===== config.mk =====
export PLATFORM = ihp-sg13g2
export DESIGN_NAME = baud_gen_param_flat
export DESIGN_NICKNAME = d
export VERILOG_FILES = /design/src/rtl/baud_gen_param_if.sv /design/src/rtl/baud_gen_param.sv /design/src/flat_wrapper.sv
export SDC_FILE = /design/constraint.sdc
export NUM_CORES = 1
export LEC_CHECK = 0
export BUFFER_PORTS_ARGS = -buffer_cell sg13g2_buf_2
export CORE_ASPECT_RATIO = 1.1
export CORE_MARGIN = 35
export CORE_UTILIZATION = 55
export CTS_BUF_LIST = sg13g2_buf_16
export DETAILED_ROUTE_END_ITERATION = 8
export GPL_TIMING_DRIVEN = 1
export HOLD_SLACK_MARGIN = 0.12
export MAX_ROUTING_LAYER = Metal4
export PLACE_DENSITY = 0.75
export SETUP_SLACK_MARGIN = 0.3
export SYNTH_ARGS = -nofsm -noshare
export SYNTH_HDL_FRONTEND = slang
export SYNTH_SLANG_ARGS = --single-unit

===== constraint.sdc =====
create_clock -name clk -period 2.3 [get_ports clk]
set_input_delay 0.23 -clock clk [delete_from_list [all_inputs] [get_ports clk]]
set_output_delay 0.23 -clock clk [all_outputs]
set_load 0.1 [all_outputs]

===== src/rtl/baud_gen_param_if.sv =====
// Control/tick bundle between the baud generator and the UART TX/RX FSMs.
// The master side drives enable, divisor reload and resync; the slave side returns the ticks.
interface baud_gen_param_if #(
  parameter int unsigned DIV_W = 16
);
  logic             en;
  logic             div_load;
  logic [DIV_W-1:0] tx_div_in;
  logic [DIV_W-1:0] rx_div_in;
  logic             rx_resync;
  logic             tx_tick;
  logic             rx_os_tick;
  logic             rx_mid_tick;
  logic             rx_bit_tick;

  modport master (
    output en, div_load, tx_div_in, rx_div_in, rx_resync,
    input  tx_tick, rx_os_tick, rx_mid_tick, rx_bit_tick
  );

  modport slave (
    input  en, div_load, tx_div_in, rx_div_in, rx_resync,
    output tx_tick, rx_os_tick, rx_mid_tick, rx_bit_tick
  );
endinterface


===== src/rtl/baud_gen_param.sv =====
// Runtime-programmable UART baud generator: TX bit tick, RX oversample tick and
// RX mid-bit / end-of-bit strobes, with glitch-free divisor reload, freeze and RX resync.
module baud_gen_param #(
  parameter int unsigned DIV_W      = 16,
  parameter int unsigned OVERSAMPLE = 16,
  parameter int unsigned TX_DIV_RST = 10417,
  parameter int unsigned RX_DIV_RST = 651
) (
  input  logic               clk,
  input  logic               rst,
  baud_gen_param_if.slave    bus
);

  localparam int unsigned PH_W = $clog2(OVERSAMPLE);
  localparam logic [PH_W-1:0]  PH_MID    = PH_W'(OVERSAMPLE / 2 - 1);
  localparam logic [PH_W-1:0]  PH_END    = PH_W'(OVERSAMPLE - 1);
  localparam logic [DIV_W-1:0] TX_DIV_R0 = DIV_W'(TX_DIV_RST);
  localparam logic [DIV_W-1:0] RX_DIV_R0 = DIV_W'(RX_DIV_RST);
  localparam logic [DIV_W-1:0] DIV_MIN   = DIV_W'(2);
  localparam logic [DIV_W-1:0] DIV_ONE   = DIV_W'(1);

  // A divisor of 0 or 1 would give a terminal count that never matches or fires every cycle.
  function automatic logic [DIV_W-1:0] clamp_div(input logic [DIV_W-1:0] v);
    return (v < DIV_MIN) ? DIV_MIN : v;
  endfunction

  logic [DIV_W-1:0] tx_cnt_q,  tx_cnt_d;
  logic [DIV_W-1:0] rx_cnt_q,  rx_cnt_d;
  logic [PH_W-1:0]  rx_phase_q, rx_phase_d;
  logic [DIV_W-1:0] tx_div_q,  tx_div_d;
  logic [DIV_W-1:0] rx_div_q,  rx_div_d;
  logic [DIV_W-1:0] tx_divp_q, tx_divp_d;
  logic [DIV_W-1:0] rx_divp_q, rx_divp_d;
  logic             tx_pend_q, tx_pend_d;
  logic             rx_pend_q, rx_pend_d;
  logic             tx_tick_q, tx_tick_d;
  logic             rx_os_q,   rx_os_d;
  logic             rx_mid_q,  rx_mid_d;
  logic             rx_bit_q,  rx_bit_d;

  logic tx_tc;
  logic rx_tc;

  assign tx_tc = (tx_cnt_q == tx_div_q - DIV_ONE);
  assign rx_tc = (rx_cnt_q == rx_div_q - DIV_ONE);

  always_comb begin
    tx_cnt_d   = tx_cnt_q;
    rx_cnt_d   = rx_cnt_q;
    rx_phase_d = rx_phase_q;
    tx_div_d   = tx_div_q;
    rx_div_d   = rx_div_q;
    tx_divp_d  = tx_divp_q;
    rx_divp_d  = rx_divp_q;
    tx_pend_d  = tx_pend_q;
    rx_pend_d  = rx_pend_q;
    tx_tick_d  = 1'b0;
    rx_os_d    = 1'b0;
    rx_mid_d   = 1'b0;
    rx_bit_d   = 1'b0;

    if (bus.en) begin
      if (tx_tc) begin
        tx_cnt_d  = '0;
        tx_tick_d = 1'b1;
        if (tx_pend_q) begin
          tx_div_d  = tx_divp_q;
          tx_pend_d = 1'b0;
        end
      end else begin
        tx_cnt_d = tx_cnt_q + DIV_ONE;
      end

      if (bus.rx_resync) begin
        rx_cnt_d   = '0;
        rx_phase_d = '0;
        if (rx_pend_q) begin
          rx_div_d  = rx_divp_q;
          rx_pend_d = 1'b0;
        end
      end else if (rx_tc) begin
        rx_cnt_d   = '0;
        rx_os_d    = 1'b1;
        rx_mid_d   = (rx_phase_q == PH_MID);
        rx_bit_d   = (rx_phase_q == PH_END);
        rx_phase_d = rx_phase_q + PH_W'(1);
        if (rx_pend_q) begin
          rx_div_d  = rx_divp_q;
          rx_pend_d = 1'b0;
        end
      end else begin
        rx_cnt_d = rx_cnt_q + DIV_ONE;
      end

      // Capture comes after application so a load on a terminal count waits for the next one.
      if (bus.div_load) begin
        tx_divp_d = clamp_div(bus.tx_div_in);
        rx_divp_d = clamp_div(bus.rx_div_in);
        tx_pend_d = 1'b1;
        rx_pend_d = 1'b1;
      end
    end
  end

  always_ff @(posedge clk or negedge rst) begin
    if (!rst) begin
      tx_cnt_q   <= '0;
      rx_cnt_q   <= '0;
      rx_phase_q <= '0;
      tx_div_q   <= TX_DIV_R0;
      rx_div_q   <= RX_DIV_R0;
      tx_divp_q  <= TX_DIV_R0;
      rx_divp_q  <= RX_DIV_R0;
      tx_pend_q  <= 1'b0;
      rx_pend_q  <= 1'b0;
      tx_tick_q  <= 1'b0;
      rx_os_q    <= 1'b0;
      rx_mid_q   <= 1'b0;
      rx_bit_q   <= 1'b0;
    end else begin
      tx_cnt_q   <= tx_cnt_d;
      rx_cnt_q   <= rx_cnt_d;
      rx_phase_q <= rx_phase_d;
      tx_div_q   <= tx_div_d;
      rx_div_q   <= rx_div_d;
      tx_divp_q  <= tx_divp_d;
      rx_divp_q  <= rx_divp_d;
      tx_pend_q  <= tx_pend_d;
      rx_pend_q  <= rx_pend_d;
      tx_tick_q  <= tx_tick_d;
      rx_os_q    <= rx_os_d;
      rx_mid_q   <= rx_mid_d;
      rx_bit_q   <= rx_bit_d;
    end
  end

  assign bus.tx_tick     = tx_tick_q;
  assign bus.rx_os_tick  = rx_os_q;
  assign bus.rx_mid_tick = rx_mid_q;
  assign bus.rx_bit_tick = rx_bit_q;

endmodule


===== src/flat_wrapper.sv =====
// flat-port wrapper written by rule: the top's interface ports become plain ports
module baud_gen_param_flat 
#(
  parameter int unsigned DIV_W      = 16,
  parameter int unsigned OVERSAMPLE = 16,
  parameter int unsigned TX_DIV_RST = 10417,
  parameter int unsigned RX_DIV_RST = 651
)
  (clk, rst, bus_en, bus_div_load, bus_tx_div_in, bus_rx_div_in, bus_rx_resync, bus_tx_tick, bus_rx_os_tick, bus_rx_mid_tick, bus_rx_bit_tick);
  baud_gen_param_if #(.DIV_W(DIV_W)) bus_i ();
  input  logic clk;
  input  logic rst;
  input wire logic [$bits(bus_i.en)-1:0] bus_en;
  input wire logic [$bits(bus_i.div_load)-1:0] bus_div_load;
  input wire logic [$bits(bus_i.tx_div_in)-1:0] bus_tx_div_in;
  input wire logic [$bits(bus_i.rx_div_in)-1:0] bus_rx_div_in;
  input wire logic [$bits(bus_i.rx_resync)-1:0] bus_rx_resync;
  output wire logic [$bits(bus_i.tx_tick)-1:0] bus_tx_tick;
  output wire logic [$bits(bus_i.rx_os_tick)-1:0] bus_rx_os_tick;
  output wire logic [$bits(bus_i.rx_mid_tick)-1:0] bus_rx_mid_tick;
  output wire logic [$bits(bus_i.rx_bit_tick)-1:0] bus_rx_bit_tick;
  assign bus_i.en = bus_en;
  assign bus_i.div_load = bus_div_load;
  assign bus_i.tx_div_in = bus_tx_div_in;
  assign bus_i.rx_div_in = bus_rx_div_in;
  assign bus_i.rx_resync = bus_rx_resync;
  assign bus_tx_tick = bus_i.tx_tick;
  assign bus_rx_os_tick = bus_i.rx_os_tick;
  assign bus_rx_mid_tick = bus_i.rx_mid_tick;
  assign bus_rx_bit_tick = bus_i.rx_bit_tick;
  baud_gen_param #(.DIV_W(DIV_W), .OVERSAMPLE(OVERSAMPLE), .TX_DIV_RST(TX_DIV_RST), .RX_DIV_RST(RX_DIV_RST)) u_core (.clk(clk), .rst(rst), .bus(bus_i));
endmodule

===== ihp-sg13g2_excerpts/config.mk =====
# Some lines of ihp-sg13g2/config.mk
# The design's config.mk overrides what is set with ?=.
export DONT_USE_CELLS += \
sg13g2_lgcp_1 \
sg13g2_sighold \
sg13g2_slgcp_1 \
sg13g2_dfrbp_2
export CORE_MARGIN ?= 17.5
export PLACE_DENSITY ?= 0.65
export MIN_ROUTING_LAYER    ?= Metal2
export MAX_ROUTING_LAYER    ?= Metal5

===== ihp-sg13g2_excerpts/tech.lef =====
# Some lines of ihp-sg13g2/lef/sg13g2_tech.lef
LAYER Metal2
  TYPE ROUTING ;
  DIRECTION VERTICAL ;
  PITCH 0.48 ;
  WIDTH 0.20 ;
END Metal2
LAYER Metal3
  TYPE ROUTING ;
  DIRECTION HORIZONTAL ;
  PITCH 0.42 ;
  WIDTH 0.20 ;
END Metal3
LAYER Metal4
  TYPE ROUTING ;
  DIRECTION VERTICAL ;
  PITCH 0.48 ;
  WIDTH 0.20 ;
END Metal4
LAYER Metal5
  TYPE ROUTING ;
  DIRECTION HORIZONTAL ;
  PITCH 0.42 ;
  WIDTH 0.20 ;
END Metal5
# Some lines of ihp-sg13g2/lef/sg13g2_stdcell.lef
SITE CoreSite
  CLASS CORE ;
  SIZE 0.48 BY 3.78 ;
END CoreSite

===== ihp-sg13g2_excerpts/setRC.tcl =====
# Some lines of ihp-sg13g2/setRC.tcl
# kohm/um and pF/um, for estimates until the routed wires are extracted.
set_layer_rc -layer Metal2 -resistance 2.53519E-03 -capacitance 1.69121E-04
set_layer_rc -layer Metal3 -resistance 1.54329E-03 -capacitance 1.82832E-04
set_layer_rc -layer Metal4 -resistance 6.31424E-04 -capacitance 1.66454E-04
set_layer_rc -layer Metal5 -resistance 6.84051E-04 -capacitance 8.57431E-05
set_wire_rc -signal -resistance 2.07259E-03 -capacitance 1.73072E-04
set_wire_rc -clock -resistance 2.48603E-03 -capacitance 1.44812E-04

===== ihp-sg13g2_excerpts/cells.lib =====
/* Parts of the Liberty data used for synthesis and timing (excerpt, values as in the source). It
   holds, for a selection of cell families, the type with the most instances after synthesis (run
   1). It also covers part of the worst setup path after synthesis (run 1). Some of that path's arcs
   have their delay table, in full. Where several tables fit an arc's edges, the slowest sets its
   delay; tables that set no delay on this path are left out. Other cells, attributes and tables are
   omitted. */
/* ihp-sg13g2/lib/sg13g2_stdcell_typ_1p20V_25C.lib */
library (sg13g2_stdcell_typ_1p20V_25C) {
  delay_model : table_lookup;
  capacitive_load_unit (1,pf);
  leakage_power_unit : "1pW";
  time_unit : "1ns";
  voltage_unit : "1V";
  nom_temperature : 25;
  nom_voltage : 1.2;
  operating_conditions (sg13g2_stdcell_typ_1p20V_25C) {
    process : 1;
    temperature : 25;
    voltage : 1.2;
  }
  lu_table_template (TIMING_DELAY_7x7ds1) {
    variable_1 : input_net_transition;
    variable_2 : total_output_net_capacitance;
  }
  cell (sg13g2_and2_1) {
    area : 9.072;
    pin (X) {
      direction : "output";
      function : "(A*B)";
      timing () {
        related_pin : "B";
        timing_sense : positive_unate;
        timing_type : combinational;
        cell_rise (TIMING_DELAY_7x7ds1) {
          index_1 ("0.0186, 0.0966, 0.174, 0.3294, 0.6408, 1.263, 2.5074");
          index_2 ("0.001, 0.0234, 0.039, 0.0648, 0.108, 0.18, 0.3");
          values ( \
            "0.0708644, 0.139707, 0.183297, 0.254913, 0.374553, 0.573992, 0.906072", \
            "0.101782, 0.171414, 0.21506, 0.286705, 0.406499, 0.60576, 0.938076", \
            "0.12286, 0.19369, 0.237393, 0.309169, 0.428788, 0.628273, 0.960245", \
            "0.153264, 0.226618, 0.270243, 0.341977, 0.461873, 0.661303, 0.993491", \
            "0.194895, 0.275986, 0.319144, 0.390797, 0.510158, 0.709518, 1.04161", \
            "0.249501, 0.343695, 0.388548, 0.460117, 0.57928, 0.778562, 1.11102", \
            "0.321032, 0.436225, 0.485923, 0.559083, 0.679413, 0.879465, 1.2122" \
          );
        }
      }
    }
    pin (A) {
      direction : "input";
      capacitance : 0.00254256;
      rise_capacitance : 0.00254437;
      fall_capacitance : 0.00254074;
    }
    pin (B) {
      direction : "input";
      capacitance : 0.00253612;
      rise_capacitance : 0.0025895;
      fall_capacitance : 0.00248274;
    }
  }
  cell (sg13g2_dfrbpq_1) {
    area : 48.9888;
    cell_leakage_power : 510.516;
    pin (Q) {
      direction : "output";
      function : "IQ";
    }
    pin (CLK) {
      direction : "input";
      capacitance : 0.00276968;
      rise_capacitance : 0.00296935;
      fall_capacitance : 0.00253673;
    }
    pin (D) {
      direction : "input";
      capacitance : 0.00141962;
      rise_capacitance : 0.00140953;
      fall_capacitance : 0.00142972;
    }
    pin (RESET_B) {
      direction : "input";
      capacitance : 0.00508666;
      rise_capacitance : 0.00509659;
      fall_capacitance : 0.00507838;
    }
    ff (IQ,IQN) {
      clear : "RESET_B'";
      clocked_on : "CLK";
      next_state : "D";
    }
  }
  cell (sg13g2_mux2_1) {
    area : 18.144;
    cell_leakage_power : 246.339;
    pin (X) {
      direction : "output";
      function : "(!S*A0)+(S*A1)";
      timing () {
        related_pin : "S";
        timing_sense : negative_unate;
        timing_type : combinational;
        when : "(A0 * !A1)";
        cell_fall (TIMING_DELAY_7x7ds1) {
          index_1 ("0.0186, 0.0966, 0.174, 0.3294, 0.6408, 1.263, 2.5074");
          index_2 ("0.001, 0.0234, 0.039, 0.0648, 0.108, 0.18, 0.3");
          values ( \
            "0.138607, 0.204684, 0.240811, 0.299048, 0.395457, 0.555442, 0.821987", \
            "0.171992, 0.237997, 0.274246, 0.332492, 0.428918, 0.58914, 0.855724", \
            "0.193266, 0.259153, 0.295551, 0.353757, 0.450214, 0.610351, 0.876965", \
            "0.223782, 0.289763, 0.326061, 0.384371, 0.480781, 0.640974, 0.90745", \
            "0.268417, 0.334422, 0.370815, 0.429111, 0.525507, 0.685743, 0.952196", \
            "0.330238, 0.396961, 0.433315, 0.491585, 0.588106, 0.748273, 1.01484", \
            "0.412935, 0.481315, 0.517845, 0.576458, 0.672935, 0.833431, 1.0999" \
          );
        }
      }
    }
    pin (A0) {
      direction : "input";
      capacitance : 0.00278055;
      rise_capacitance : 0.00282301;
      fall_capacitance : 0.00273808;
    }
    pin (A1) {
      direction : "input";
      capacitance : 0.00288461;
      rise_capacitance : 0.0029269;
      fall_capacitance : 0.00284232;
    }
    pin (S) {
      direction : "input";
      capacitance : 0.00505031;
      rise_capacitance : 0.00509659;
      fall_capacitance : 0.00500403;
    }
  }
  cell (sg13g2_nand2_1) {
    area : 7.2576;
    cell_leakage_power : 81.2456;
    pin (Y) {
      direction : "output";
      function : "!(A*B)";
    }
    pin (A) {
      direction : "input";
      capacitance : 0.00288593;
      rise_capacitance : 0.00292764;
      fall_capacitance : 0.00284422;
    }
    pin (B) {
      direction : "input";
      capacitance : 0.00297812;
      rise_capacitance : 0.00309603;
      fall_capacitance : 0.0028602;
    }
  }
  cell (sg13g2_or4_1) {
    area : 14.5152;
    pin (X) {
      direction : "output";
      function : "(A+B+C+D)";
      timing () {
        related_pin : "C";
        timing_sense : positive_unate;
        timing_type : combinational;
        cell_fall (TIMING_DELAY_7x7ds1) {
          index_1 ("0.0186, 0.0966, 0.174, 0.3294, 0.6408, 1.263, 2.5074");
          index_2 ("0.001, 0.0234, 0.039, 0.0648, 0.108, 0.18, 0.3");
          values ( \
            "0.166238, 0.252877, 0.294672, 0.356589, 0.454799, 0.615515, 0.882243", \
            "0.191865, 0.279143, 0.320768, 0.382448, 0.481033, 0.642073, 0.908289", \
            "0.213231, 0.301363, 0.343039, 0.405562, 0.50387, 0.664672, 0.931329", \
            "0.247228, 0.338341, 0.380683, 0.443769, 0.542969, 0.704174, 0.971078", \
            "0.297217, 0.393971, 0.437515, 0.501449, 0.600507, 0.762731, 1.03029", \
            "0.365647, 0.474943, 0.520786, 0.586176, 0.686071, 0.84759, 1.11574", \
            "0.463388, 0.592386, 0.643482, 0.712625, 0.816076, 0.978397, 1.24595" \
          );
        }
      }
    }
    pin (A) {
      direction : "input";
      capacitance : 0.00258785;
      rise_capacitance : 0.00260102;
      fall_capacitance : 0.00257468;
    }
    pin (B) {
      direction : "input";
      capacitance : 0.00249715;
      rise_capacitance : 0.00253225;
      fall_capacitance : 0.00246206;
    }
    pin (C) {
      direction : "input";
      capacitance : 0.00246439;
      rise_capacitance : 0.00251537;
      fall_capacitance : 0.00241342;
    }
    pin (D) {
      direction : "input";
      capacitance : 0.00238229;
      rise_capacitance : 0.00248657;
      fall_capacitance : 0.00227801;
    }
  }
}

=== Yosys cells after proc, flatten, opt, wreduce, memory -nomap -nowiden ===
Index checks and enable logic that the tools add are counted.

* Add/sub/neg operators: 5
* $lt $le $gt $ge: 2
* Equal/unequal tests: 4
* Multiplexer cells: 26
* Reduce and logical (&&, ||, !) cells: 8

{| class="wikitable"
|+ Operators with widths
! operator !! number
|-
| 16-bit two-way mux || 8
|-
| 16-bit by 1-bit adder with 16-bit output, second input constant || 2
|-
| 16-bit == test || 2
|-
| 16-bit by 2-bit less-than comparator with 1-bit output, second input constant || 2
|-
| 16-bit by 1-bit subtractor with 16-bit output, second input constant || 2
|-
| 1-bit two-way mux || 16
|-
| 4-bit two-way mux || 2
|-
| 2-bit AND reduction || 4
|-
| 4-bit by 1-bit adder with 4-bit output, second input constant || 1
|-
| 4-bit by 3-bit == test with 1-bit output, second input constant || 1
|-
| 4-bit == test, second input constant || 1
|-
| 2-bit nonzero test || 2
|-
| 3-bit AND reduction || 1
|-
| 3-bit nonzero test || 1
|}

* Flip-flop bits (word level): 106
* Word-level logic and storage cells: 58

=== Longest topological paths before layout ===
Gate-level depths: netlist (run 1).

* Depth in word-level cells: 5
* Mapped depth: 12
* Mapped depth without buffers: 7

=== Least setup slack after synthesis (run 1) ===
No wires, ideal clock.

* Path kind: reg2reg
* Start: register u_core.rx_div_q[1]
* End: register u_core.rx_phase_q[3]
* Setup time: 0.122 ns
* Data arrival time: 1.500 ns
* Data required time: 2.178 ns
* Slack: 0.678 ns
* Stages on the path, launching flop included: 12
* Clock period less this slack: 1.622 ns
* Cell sequence: dfrbpq_1 -> and2_1 -> buf_2 -> nand4_1 -> buf_4 -> or4_1 -> a221oi_1 -> nand4_1 -> buf_1 -> buf_4 -> nor3_1 -> mux2_1

* Longest elaborated chain between the ends: 4

{| class="wikitable"
|+ RTL lines
! element !! line !! source
|-
| start, declared || baud_gen_param.sv:31 || <nowiki>logic [DIV_W-1:0] rx_div_q, rx_div_d;</nowiki>
|-
| start signal, assigned || baud_gen_param.sv:125 || <nowiki>rx_div_q <= rx_div_d;</nowiki>
|-
| 16-bit by 1-bit subtractor with 16-bit output || baud_gen_param.sv:45 || <nowiki>assign rx_tc = (rx_cnt_q == rx_div_q - DIV_ONE);</nowiki>
|-
| 16-bit == test || baud_gen_param.sv:45 ||
|-
| 2-bit nonzero test (no line) || n/a ||
|-
| 2-bit AND reduction (no line) || n/a ||
|-
| end signal, assigned || baud_gen_param.sv:123 || <nowiki>rx_phase_q <= rx_phase_d;</nowiki>
|-
| end, declared || baud_gen_param.sv:29 || <nowiki>logic [PH_W-1:0] rx_phase_q, rx_phase_d;</nowiki>
|}

No other way between the ends.
A chain may end at the register's enable or synchronous reset.

=== Final worst setup path (run 1) ===
* Start: register u_core.rx_div_q[3]
* End: register u_core.rx_div_q[2]

* Longest elaborated chain between the ends: 4

{| class="wikitable"
|+ RTL lines
! element !! line
|-
| 16-bit by 1-bit subtractor with 16-bit output || baud_gen_param.sv:45
|-
| 16-bit == test || baud_gen_param.sv:45
|-
| 2-bit nonzero test (no line) || n/a
|-
| 2-bit AND reduction (no line) || n/a
|}

No other way between the ends.

=== Cells and area after synthesis (run 1), for the excerpt's cell types ===
{| class="wikitable"
|+ Cells by type
! cell type !! number !! area (um^2)
|-
| dfrbpq_1 || 106 || 5,192.8
|-
| nand2_1 || 64 || 464.5
|-
| mux2_1 || 62 || 1,124.9
|-
| and2_1 || 14 || 127.0
|-
| or4_1 || 5 || 72.6
|-
| types not in the excerpt (26) || 396 || 3,991.5
|-
| total || 647 || 10,973.3
|}

=== Worst setup path after synthesis (run 1), arc by arc ===
No wires, ideal clock.

* Path kind: reg2reg
* Launch clock arrival: 0.0000 ns

{| class="wikitable"
|+ Arc by arc
! cell type !! timing arc !! edges !! input slew (ns) !! output load (pF) !! arc delay (ns) !! output arrival (ns)
|-
| dfrbpq_1 || CLK to Q || rise to rise || 0.0000 || 0.0172 || 0.1944 || 0.1944
|-
| and2_1 || B to X || rise to rise || 0.0793 || 0.0027 || 0.1001 || 0.2945
|-
| buf_2 || A to X || rise to rise || 0.0271 || 0.0172 || 0.0849 || 0.3794
|-
| nand4_1 || A to Y || rise to fall || 0.0467 || 0.0036 || 0.0872 || 0.4666
|-
| buf_4 || A to X || fall to fall || 0.0826 || 0.0231 || 0.1087 || 0.5753
|-
| or4_1 || C to X || fall to fall || 0.0344 || 0.0030 || 0.1791 || 0.7544
|-
| a221oi_1 || A1 to Y || fall to rise || 0.0421 || 0.0058 || 0.1586 || 0.9130
|-
| nand4_1 || A to Y || rise to fall || 0.1422 || 0.0022 || 0.1049 || 1.0179
|-
| buf_1 || A to X || fall to fall || 0.0827 || 0.0102 || 0.1029 || 1.1208
|-
| buf_4 || A to X || fall to fall || 0.0429 || 0.0410 || 0.1020 || 1.2228
|-
| nor3_1 || C to Y || fall to rise || 0.0461 || 0.0051 || 0.1008 || 1.3236
|-
| mux2_1 || S to X || rise to fall || 0.1093 || 0.0014 || 0.1768 || 1.5003
|}

* Data arrival time: 1.5003 ns
* Data required time: 2.1782 ns
* Slack: 0.6779 ns

==> key figures, run 1 <==
Status
  – Status: finished with violations
  – Failing checks: max-fanout violations

Worst hold path
  – HP Class: in -> reg
  – Hold Startpoint: bus_rx_div_in[0]

Finish
  – Fraction of layout cells with a size suffix above 1: 10.4%
  – Layout area overhead: 11.1%
  – Layout Utilization: 63.1%
  – Net count, final: 754
  – N_diodes: 0

Setup path
  – Critical path required time: 2.38 ns
  – Worst setup EP type: register
  – Worst path arrival time: 2.00 ns
  – Worst-path fanout max: 6
  – Kind of critical path: reg -> reg
  – Worst path max stage delay: 0.24 ns
  – CP Buf/Inv Count: 3
  – Crit path launch: u_core.rx_div_q[3]
  – Worst r2r src: u_core.rx_div_q[3]
  – Reg-to-reg slack, setup: 0.37 ns
  – CP Cell Sequence: nor2b_2, nand4_1, or4_1, a221oi_1, nand4_1, buf_2, buf_2, buf_2, mux2_1, nand4_1
  – Delay-heaviest family, CP: simple AND/OR/NAND/NOR gates
  – Crit-path slowest cell: dfrbpq_1
  – Worst setup SP type: register

Timing
  – Slew HR: 83.1%
  – Slew Viols, Final: 0
  – Worst-Margin Slew: 0.423 ns
  – Worst Skew: 0.00447 ns
  – Fmax: 519 MHz
  – Final setup viols: 0
  – Period Utilization, post-route: 83.7%
  – Hold slack: 0.148 ns
  – Tmin final: 1.93 ns
  – Setup TNS: 0 ns
  – Hold Fails Final Rpt: 0
  – Max-fanout violation count: 1
  – RSZ-0062 raised after global routing: yes

Synth
  – Count leader, synth: dfrbpq_1
  – Distinct cells, synth: 31
  – Mapped Nets: 684
  – Post-Syn Area: 11,000 µm²
  – Sequential area share after synthesis: 47.3%
  – Mapped Cells: 647
  – Synth area leaders: dfrbpq_1, mux2_1, nand2_1, xnor2_1, nand3_1
  – Yosys warnings: 1
  – Mapped Avg Cell Area: 17.0 µm²
  – Top cell type's share of synthesized area: 47.3%
  – Synthesis-stage register bit count: 106
  – Yosys top cell by area: dfrbpq_1
  – Synth Flop Type: dfrbpq_1
  – Commonest cells post-synth: dfrbpq_1, nand2_1, mux2_1

CTS
  – Clock Path Buffers: 2
  – Clock tree sinks: 106
  – Worst skew pair latency: 0.22 ns
  – Clock slew at reported path FFs: 0.03 ns
  – CTS Buf Count: 17
  – Post-cts hold buffer count: 0
  – Htree depth: 4
  – Clk Tree Root Cell: buf_16
  – CTS tree: built

Floorplanning
  – Core Rows: 38
  – Die ar.: 44,600 µm²
  – N_taps: 0
  – Chip width: 205 µm
  – I/O pin total: 41
  – Core Region: 19,300 µm²
  – Die extent in y: 218 µm
  – Initial Util: 56.8%

Global routing
  – Gr usage total: 8.11%
  – Initial antenna violation count: 0
  – Grt ovf: 0
  – Largest net degree at the start of global routing: 17
  – Vias in the first global route: 4,751
  – First-pass GRT wire length: 31.4 mm

Drt
  – Vias per inst: 6.84
  – Antenna Nets Post-Route: 0
  – DR DRC count: 0
  – Vias post-DR: 4,935
  – Detailed-route wire length: 19.9 mm
  – DR iter-0 viols: 313
  – First-pass DRT Iterations: 4
  – Drt wl/cell: 27.6 µm

Run
  – # Max-Cap Violations: 0

Power
  – Static power due to leakage: 521 nW
  – Pwr Density: 394 nW/µm²
  – VDD IR-drop max: 10,000 µV

Placed design
  – Final GP Congestion: 0.603
  – I/O Buffers: 40
  – DP Wirelength: 15.5 mm
sequential cells by signal, indices dropped and copies added, names as in the netlist:
name,flops
u_core.bus.tx_tick,1
u_core.rx_cnt_q,16
u_core.tx_pend_q,1
u_core.bus.rx_bit_tick,1
u_core.bus.rx_os_tick,1
u_core.tx_divp_q,16
u_core.rx_div_q,16
u_core.tx_cnt_q,16
u_core.rx_divp_q,16
u_core.rx_phase_q,4
u_core.bus.rx_mid_tick,1
u_core.tx_div_q,16
u_core.rx_pend_q,1
cell usage in the layout, fill, tap and decap left out, types with 13 or more instances in the layout:
master / count
nand2b_1: 19
o21ai_1: 24
buf_1: 51
inv_1: 24
xor2_1: 24
nand2_1: 64
buf_2: 45
nand4_1: 26
nor3_1: 18
dfrbpq_1: 106
or2_1: 23
xnor2_1: 32
and2_1: 13
buf_16: 17
nor2_1: 47
nor4_1: 17
nand3_1: 42
mux2_1: 62
report_power, final:
| part | switching, W | internal [W] |
|---|---|---|
| clock | 0.000524 | 0.00107 |
| sequential | 0.000124 | 0.00267 |
| combinational | 0.000198 | 0.000208 |
| total | 0.000846 | 0.00395 |
cell type report:
type / count / area [µm²]
Inverter: 18 / 98.0
Sequential cell: 106 / 5190
Timing Repair Buffer: 100 / 836
Multi-Input combinational cell: 474 / 5260
Fill cell: 941 / 7120
Clock inverter: 6 / 32.7
Clock buffer: 17 / 771
worst register-to-register path: cells and delay by family (launching register included):
family	cells	stage delay (ns)
AO/OA/AOI/OAI	1	0.19
flip-flops	1	0.24
buffers and inverters	3	0.39
multiplexers	1	0.15
AND/OR/NAND/NOR	5	0.82
metrics by stage:
stage	power (W)	std cells	cell area [µm²]	setup slack (ns)
after floorplan	0.00308	647	11000	0.678
after global placement	0.00318	688	11300	0.403
after detailed placement	0.00321	688	11300	0.259
after CTS	0.00482	711	12100	0.302
after global routing	0.00494	721	12200	0.182
final	0.00480	721	12200	0.374
repair_timing:
item                                    4_1_cts  5_1_grt
setup buffers                                 0       10
gates resized for setup                       2       10
pin swaps                                     0        7
endpoints found under the setup margin        9       46
layer usage:
| layer | wire length [µm] | GRT usage, % |
|---|---|---|
| Metal5 | 0 | - |
| Metal4 | 1110 | 0.202 |
| Metal3 | 7350 | 8.03 |
| Metal2 | 11400 | 16.1 |
kinds of logic after synthesis:
logic type,synth area share (%)
AOI/OAI and AO/OA,3.70
and+or+nand+nor,26.2
DFF,47.3
buffers and inverters,5.08
xor gates and xnor gates,7.41
muxes,10.3
final timing paths:
check                                          to  cells past startpoint
setup reg to reg               u_core.rx_div_q[2]                     10
hold reg to reg            u_core.bus.rx_mid_tick                      1
min in group asynchronous     u_core.rx_cnt_q[14]                      1
setup / recovery               u_core.rx_div_q[2]                     10
hold / removal                u_core.rx_divp_q[0]                      2
max in group asynchronous     u_core.rx_divp_q[3]                      4
Note: power is estimated with default switching activity, not from simulation.
==> inputs of run 2 (changes only) <==
ABC_AREA = 1   (was unset)
PLACE_DENSITY = 0.76   (was 0.75)
clock period = 1.8 ns   (was 2.3 ns; I/O delays follow)
==> key figures, run 2 <==
Synth
  – Mapped Avg Cell Area: 16.0 µm² (was 17.0 µm²)
  – Mapped Nets: 650 (was 684)
  – Mapped Cells: 613 (was 647)
  – Synth area leaders: dfrbpq_1, nand2_1, nand3_1, xnor2_1, nor2_1 (was dfrbpq_1, mux2_1, nand2_1, xnor2_1, nand3_1)
  – Yosys top cell by area: dfrbpq_1 (unchanged)
  – Count leader, synth: nand2_1 (was dfrbpq_1)
  – Sequential area share after synthesis: 53.1% (was 47.3%)
  – Top cell type's share of synthesized area: 53.1% (was 47.3%)
  – Commonest cells post-synth: nand2_1, dfrbpq_1, inv_1 (was dfrbpq_1, nand2_1, mux2_1)
  – Synth Flop Type: dfrbpq_1 (unchanged)
  – Post-Syn Area: 9790 µm² (was 11,000 µm²)
  – Distinct cells, synth: 27 (was 31)
  – Yosys warnings: 1 (unchanged)
  – Synthesis-stage register bit count: 106 (unchanged)

Timing
  – Tmin final: 2.10 ns (was 1.93 ns)
  – Fmax: 476 MHz (was 519 MHz)
  – Fin worst setup slack: -0.301 ns (was 0.374 ns)
  – Setup TNS: -13.10 ns (was 0 ns)
  – Period Utilization, post-route: 117% (was 83.7%)
  – Max-fanout violation count: 1 (unchanged)
  – Slew Viols, Final: 0 (unchanged)
  – Slew HR: 90.8% (was 83.1%)
  – Worst Skew: 0.0101 ns (was 0.00447 ns)
  – RSZ-0062 raised after global routing: yes (unchanged)
  – Hold Fails Final Rpt: 0 (unchanged)
  – Worst-Margin Slew: 0.231 ns (was 0.423 ns)
  – Final setup viols: 72 (was 0)

CTS
  – CTS tree: built (unchanged)
  – Worst skew pair latency: 0.22 ns (about the same)
  – CTS Buf Count: 17 (unchanged)
  – Htree depth: 4 (unchanged)
  – Clk Tree Root Cell: buf_16 (unchanged)
  – Clock tree sinks: 106 (unchanged)
  – Clock slew at reported path FFs: 0.03 ns (about the same)
  – Clock Path Buffers: 2 (unchanged)

Run
  – # Max-Cap Violations: 0 (unchanged)

Finish
  – Layout Utilization: 71.7% (was 63.1%)
  – Most frequent cells in the layout: dfrbpq_1, nand2_1, buf_1 (was dfrbpq_1, nand2_1, mux2_1)
  – Net count, final: 806 (was 754)
  – Design area: 12,400 µm² (was 12,200 µm²)
  – Commonest non-fill, non-tap cell in the layout: dfrbpq_1 (unchanged)
  – Layout area overhead: 26.4% (was 11.1%)
  – Fraction of layout cells with a size suffix above 1: 26.0% (was 10.4%)
  – N_diodes: 0 (unchanged)

Drt
  – Drt wl/cell: 22.8 µm (was 27.6 µm)
  – DR DRC count: 0 (unchanged)
  – Detailed-route wire length: 17.8 mm (was 19.9 mm)
  – DR iter-0 viols: 184 (was 313)
  – Vias per inst: 5.75 (was 6.84)
  – First-pass DRT Iterations: 4 (unchanged)
  – Antenna Nets Post-Route: 0 (unchanged)
  – Vias post-DR: 4,497 (was 4,935)

Status
  – Failing checks: max-fanout violations, negative setup slack (was max-fanout violations)
  – Status: finished with violations (unchanged)

Global routing
  – Largest net degree at the start of global routing: 17 (unchanged)
  – Grt ovf: 0 (unchanged)
  – Vias in the first global route: 4,471 (was 4,751)
  – First-pass GRT wire length: 27.6 mm (was 31.4 mm)
  – Initial antenna violation count: 0 (unchanged)
  – Gr usage total: 7.60% (was 8.11%)

Placed design
  – DP Wirelength: 12.7 mm (was 15.5 mm)
  – Final GP Congestion: 0.658 (was 0.603)
  – I/O Buffers: 40 (unchanged)
  – Placed Area: 10,700 µm² (was 11,300 µm²)
  – Post-Place Worst Slack: -0.211 ns (was 0.259 ns)

Setup path
  – CP Buf/Inv Count: 4 (was 3)
  – Worst setup SP type: register (unchanged)
  – Delay-heaviest family, CP: simple AND/OR/NAND/NOR gates (unchanged)
  – Worst path arrival time: 2.19 ns (was 2.00 ns)
  – Critical path required time: 1.89 ns (was 2.38 ns)
  – Worst-path fanout max: 8 (was 6)
  – Worst setup EP type: register (unchanged)
  – Crit-path slowest cell: dfrbpq_2 (was dfrbpq_1)
  – CP Cell Sequence: inv_4, nor3_2, nand3_1, nor2_2, nand2b_2, nor3_2, nand3b_1, buf_1, nor3_2, nand3_1, buf_1, nand3_1, nand3_1, nor2_2, nand2_2, buf_8, nand2_2, nand2_1 (was nor2b_2, nand4_1, or4_1, a221oi_1, nand4_1, buf_2, buf_2, buf_2, mux2_1, nand4_1)
  – Worst path max stage delay: 0.19 ns (was 0.24 ns)
  – Kind of critical path: reg -> reg (unchanged)
  – Crit path top cell by count: nand3_1

Power
  – Pwr Density: 513 nW/µm² (was 394 nW/µm²)
  – VDD IR-drop max: 13,700 µV (was 10,000 µV)
  – Static power due to leakage: 411 nW (was 521 nW)

Floorplanning
  – Die extent in y: 210 µm (was 218 µm)
  – Die ar.: 41,400 µm² (was 44,600 µm²)
  – Chip width: 197 µm (was 205 µm)
  – Core Region: 17,200 µm² (was 19,300 µm²)
  – Initial Util: 56.8% (about the same)
  – I/O pin total: 41 (unchanged)
  – N_taps: 0 (unchanged)
  – Core Rows: 36 (was 38)

Worst hold path
  – HP Class: in -> reg (unchanged)
[run 2: layout make-up]
type	instances	area, µm²
clock buffers	17	771
clock inverters	15	81.6
fillers	710	4880
inverters	61	339
multi-input cells	425	4350
flip-flops and latches	106	5200
repair buffers	158	1630
[run 2: stage by stage]
step / instances / hold slack (ns) / total power (W)
2_1_floorplan: 613 / 0.241 / 0.00402
3_3_place_gp: 713 / 0.276 / 0.00417
3_5_place_dp: 713 / 0.280 / 0.00420
4_1_cts: 770 / 0.130 / 0.00634
5_1_grt: 782 / 0.138 / 0.00655
6_report: 782 / 0.151 / 0.00635
[run 2: per-layer routing]
layer   track usage, %  routed length (µm)  up-vias  share of wire [%]
Metal5               -                   0        -                  0
Metal4          0.0206                 519        0                2.9
Metal3            8.96                7670       87                 43
Metal2            13.5                9610     2034                 54
Metal1               -                   -     2376                  -
[run 2: power breakdown]
group | switching (W) | internal [W]
registers | 0.000141 | 0.00353
logic | 0.000306 | 0.000318
clock network | 0.000671 | 0.00139
total | 0.00112 | 0.00523
[run 2: kinds of logic (layout without fill, tap and decap cells)]
kind of cell    Yosys count  after routing  synth area share, %
simple gates            342            342                 29.6
flops                   106            106                 53.1
buf+inv                  82            251                 5.80
xor+xnor                 38             38                 5.64
compound gates           27             27                 2.60
mux                      18             18                 3.34
[run 2: repair_timing]
| action | in CTS | in global routing |
|---|---|---|
| endpoints found under the setup margin | 74 | 74 |
| resized for setup | 56 | 26 |
| setup buffers | 16 | 12 |
| hold buffers | 9 | 0 |
| pin swaps | 10 | 10 |
| endpoints found under the hold margin | 9 | 0 |
[run 2: worst register-to-register path, delay by kind of cell (launching register included)]
family / cells / stage delay (ns)
buf+inv: 4 / 0.36
flops: 1 / 0.19
simple gates: 14 / 1.42
[run 2: path summary, 6_finish.rpt]
check	slack, ns	cells after the start	end	start
worst max-delay path	-0.30	18	u_core.tx_div_q[0]	u_core.tx_div_q[0]
worst min-delay path	0.15	3	u_core.rx_divp_q[2]	bus_rx_div_in[2]
worst max register to register	-0.30	18	u_core.tx_div_q[0]	u_core.tx_div_q[0]
worst min register to register	0.29	2	u_core.rx_divp_q[2]	u_core.rx_divp_q[2]
max in group asynchronous	1.05	3	u_core.tx_div_q[6]	rst
min in group asynchronous	0.20	1	u_core.tx_divp_q[14]	rst
==> inputs of run 3 (changes only) <==
RECOVER_POWER = 50   (was unset)
==> key figures, run 3 (same netlist as run 2, synthesis figures left out) <==
Timing
  – Hold slack: 0.153 ns (was 0.151 ns)
  – Worst Skew: 0.00393 ns (was 0.0101 ns)
  – Period Utilization, post-route: 116% (was 117%)
  – Fin worst setup slack: -0.284 ns (was -0.301 ns)
  – Final setup viols: 72 (unchanged)
  – Worst-Margin Slew: 0.232 ns (was 0.231 ns)
  – Hold Fails Final Rpt: 0 (unchanged)
  – Slew HR: 90.7% (was 90.8%)
  – Tmin final: 2.08 ns (was 2.10 ns)
  – Max-fanout violation count: 1 (unchanged)
  – Slew Viols, Final: 0 (unchanged)
  – Fmax: 480 MHz (was 476 MHz)
  – RSZ-0062 raised after global routing: yes (unchanged)

Power
  – Static power due to leakage: 410 nW (was 411 nW)
  – VDD IR-drop max: 13,700 µV (about the same)
  – Clock Power Share: 32.4% (about the same)
  – Combinational Power Share: 9.8% (about the same)
  – Net Sw Power: 0.00112 W (about the same)
  – Pwr Density: 514 nW/µm² (was 513 nW/µm²)
  – Int Power: 0.00523 W (about the same)
  – Sequential Power Share: 57.7% (was 57.8%)
  – Switching part of the total power: 17.6% (about the same)

Finish
  – Area of the multi-input gates: 4350 µm² (about the same)
  – Net count, final: 806 (unchanged)
  – Most frequent cells in the layout: dfrbpq_1, nand2_1, buf_1 (unchanged)
  – Design area: 12,400 µm² (about the same)
  – Fraction of layout cells with a size suffix above 1: 25.6% (was 26.0%)
  – Layout area overhead: 26.3% (was 26.4%)
  – Fillers: 712 (was 710)
  – N_diodes: 0 (unchanged)
  – Reg area: 5200 µm² (unchanged)
  – Commonest non-fill, non-tap cell in the layout: dfrbpq_1 (unchanged)

Drt
  – Drt wl/cell: 22.7 µm (was 22.8 µm)
  – DR iter-0 viols: 187 (was 184)
  – Detailed-route wire length: 17.8 mm (about the same)
  – Vias post-DR: 4,500 (was 4,497)
  – Vias per inst: 5.75 (about the same)
  – DR DRC count: 0 (unchanged)
  – Antenna Nets Post-Route: 0 (unchanged)
  – First-pass DRT Iterations: 4 (unchanged)

CTS
  – Htree depth: 4 (unchanged)
  – CTS Buf Count: 17 (unchanged)
  – Worst skew pair latency: 0.21 ns (was 0.22 ns)
  – CTS tree: built (unchanged)
  – Clock Path Buffers: 2 (unchanged)
  – Clock slew at reported path FFs: 0.03 ns (about the same)
  – Clk Tree Root Cell: buf_16 (unchanged)
  – Clock tree sinks: 106 (unchanged)

Setup path
  – Worst-path fanout max: 8 (unchanged)
  – Worst path max stage delay: 0.19 ns (about the same)
  – Setup crit end: u_core.tx_div_q[0] (unchanged)
  – Reg-to-reg slack, setup: -0.28 ns (was -0.30 ns)
  – Kind of critical path: reg -> reg (unchanged)
  – CP Buf/Inv Count: 4 (unchanged)
  – Critical path required time: 1.89 ns (about the same)
  – Crit-path slowest cell: dfrbpq_2 (unchanged)
  – FF-to-FF path depth: 18 (unchanged)
  – Worst path arrival time: 2.17 ns (was 2.19 ns)
  – Worst r2r src: u_core.tx_div_q[0] (unchanged)
  – Crit path depth: 18 (unchanged)
  – Worst setup EP type: register (unchanged)
  – Delay-heaviest family, CP: simple AND/OR/NAND/NOR gates (unchanged)
  – Worst setup SP type: register (unchanged)
  – CP Cell Sequence: inv_4, nor3_2, nand3_1, nor2_2, nand2b_2, nor3_2, nand3b_1, buf_1, nor3_2, nand3_1, buf_1, nand3_1, nand3_1, nor2_2, nand2_2, buf_8, nand2_2, nand2_1 (unchanged)
  – Crit path top cell by count: nand3_1 (unchanged)
  – RR Endpoint: u_core.tx_div_q[0] (unchanged)
  – Crit path launch: u_core.tx_div_q[0] (unchanged)

Floorplanning
  – Core Rows: 36 (unchanged)
  – Chip width: 197 µm (unchanged)
  – Die extent in y: 210 µm (unchanged)
  – I/O pin total: 41 (unchanged)
  – Initial Util: 56.8% (unchanged)
  – Die ar.: 41,400 µm² (unchanged)
  – Core Region: 17,200 µm² (unchanged)
  – N_taps: 0 (unchanged)

Global routing
  – Initial antenna violation count: 0 (unchanged)
  – Routing usage on Metal4: 0.0206% (unchanged)
  – Vias in the first global route: 4,471 (unchanged)
  – Largest net degree at the start of global routing: 17 (unchanged)
  – GR peak layer: Metal2 (unchanged)
  – Grt ovf: 0 (unchanged)
  – Metal2 usage: 13.5% (unchanged)
  – First-pass GRT wire length: 27.6 mm (unchanged)
  – Gr usage total: 7.60% (unchanged)
  – Metal3 usage: 8.96% (unchanged)

Worst hold path
  – Hold path depth: 3 (unchanged)
  – HP Class: in -> reg (unchanged)

Placed design
  – Post-Place Worst Slack: -0.211 ns (unchanged)
  – I/O Buffers: 40 (unchanged)
  – Placed Area: 10,700 µm² (unchanged)
  – Final GP Congestion: 0.658 (unchanged)
  – DP Wirelength: 12.7 mm (unchanged)

Status
  – Status: finished with violations (unchanged)
  – Failing checks: max-fanout violations, negative setup slack (unchanged)

Run
  – # Max-Cap Violations: 0 (unchanged)
[run 3: cell count changes in the layout (fill, tap and decap cells not counted)]
cell,previous run,this run
buf_1,80,82
buf_2,52,50
nand2_1,90,91
nand2_2,70,69
[run 3: area by class of cell]
class	count	share of cell area, %
clock inverters	15	0.661
clock buffers	17	6.24
flip-flops and latches	106	42.1
inverters	61	2.75
repair buffers	158	13.1
multi-input cells	425	35.2
[run 3: tightest hold or removal path, stage by stage]
cell and delay, ns:
buf_2 0.07, inv_1 0.03, o21ai_1 0.05
[run 3: repair_timing]
item	in CTS	in global routing
endpoints found under the setup margin	74	74
resized for setup	56	26
hold buffers	9	0
endpoints found under the hold margin	9	0
pin swaps	10	10
setup buffers	16	12
[run 3: power by group through the flow]
stage	clock, W	combinational (W)	sequential [W]
after floorplan	0	0.000387	0.00364
after global placement	0	0.000495	0.00367
after detailed placement	0	0.000518	0.00368
after CTS	0.00209	0.000583	0.00367
after global routing	0.00217	0.000688	0.00369
final	0.00206	0.000623	0.00367
[run 3: per-stage QoR]
step	setup TNS [ns]	util (%)	instances	total power, W
finish	-12.48	71.7	782	0.00635
floorplan	-4.23	-	613	0.00402
detailed placement	-7.44	62.1	713	0.00420
global placement	-1.71	62.1	713	0.00417
global route	-25.04	71.7	782	0.00655
CTS	-6.05	70.4	770	0.00634
[run 3: worst min path at each step]
| stage | start | endpoint |
|---|---|---|
| after floorplan | bus_rx_resync | u_core.bus.rx_bit_tick |
| after global placement | u_core.tx_div_q[11] | u_core.tx_div_q[11] |
| after detailed placement | u_core.tx_div_q[11] | u_core.tx_div_q[11] |
| after CTS | bus_rx_div_in[11] | u_core.rx_divp_q[11] |
| after global routing | bus_tx_div_in[12] | u_core.tx_divp_q[12] |
| final | bus_rx_div_in[2] | u_core.rx_divp_q[2] |
[run 3: metal layers]
layer	share of wire, %	routed length [µm]	vias to the layer above
Metal1	-	-	2375
Metal2	54	9580	2032
Metal3	43	7640	93
Metal4	3.1	549	0
Metal5	0	0	-
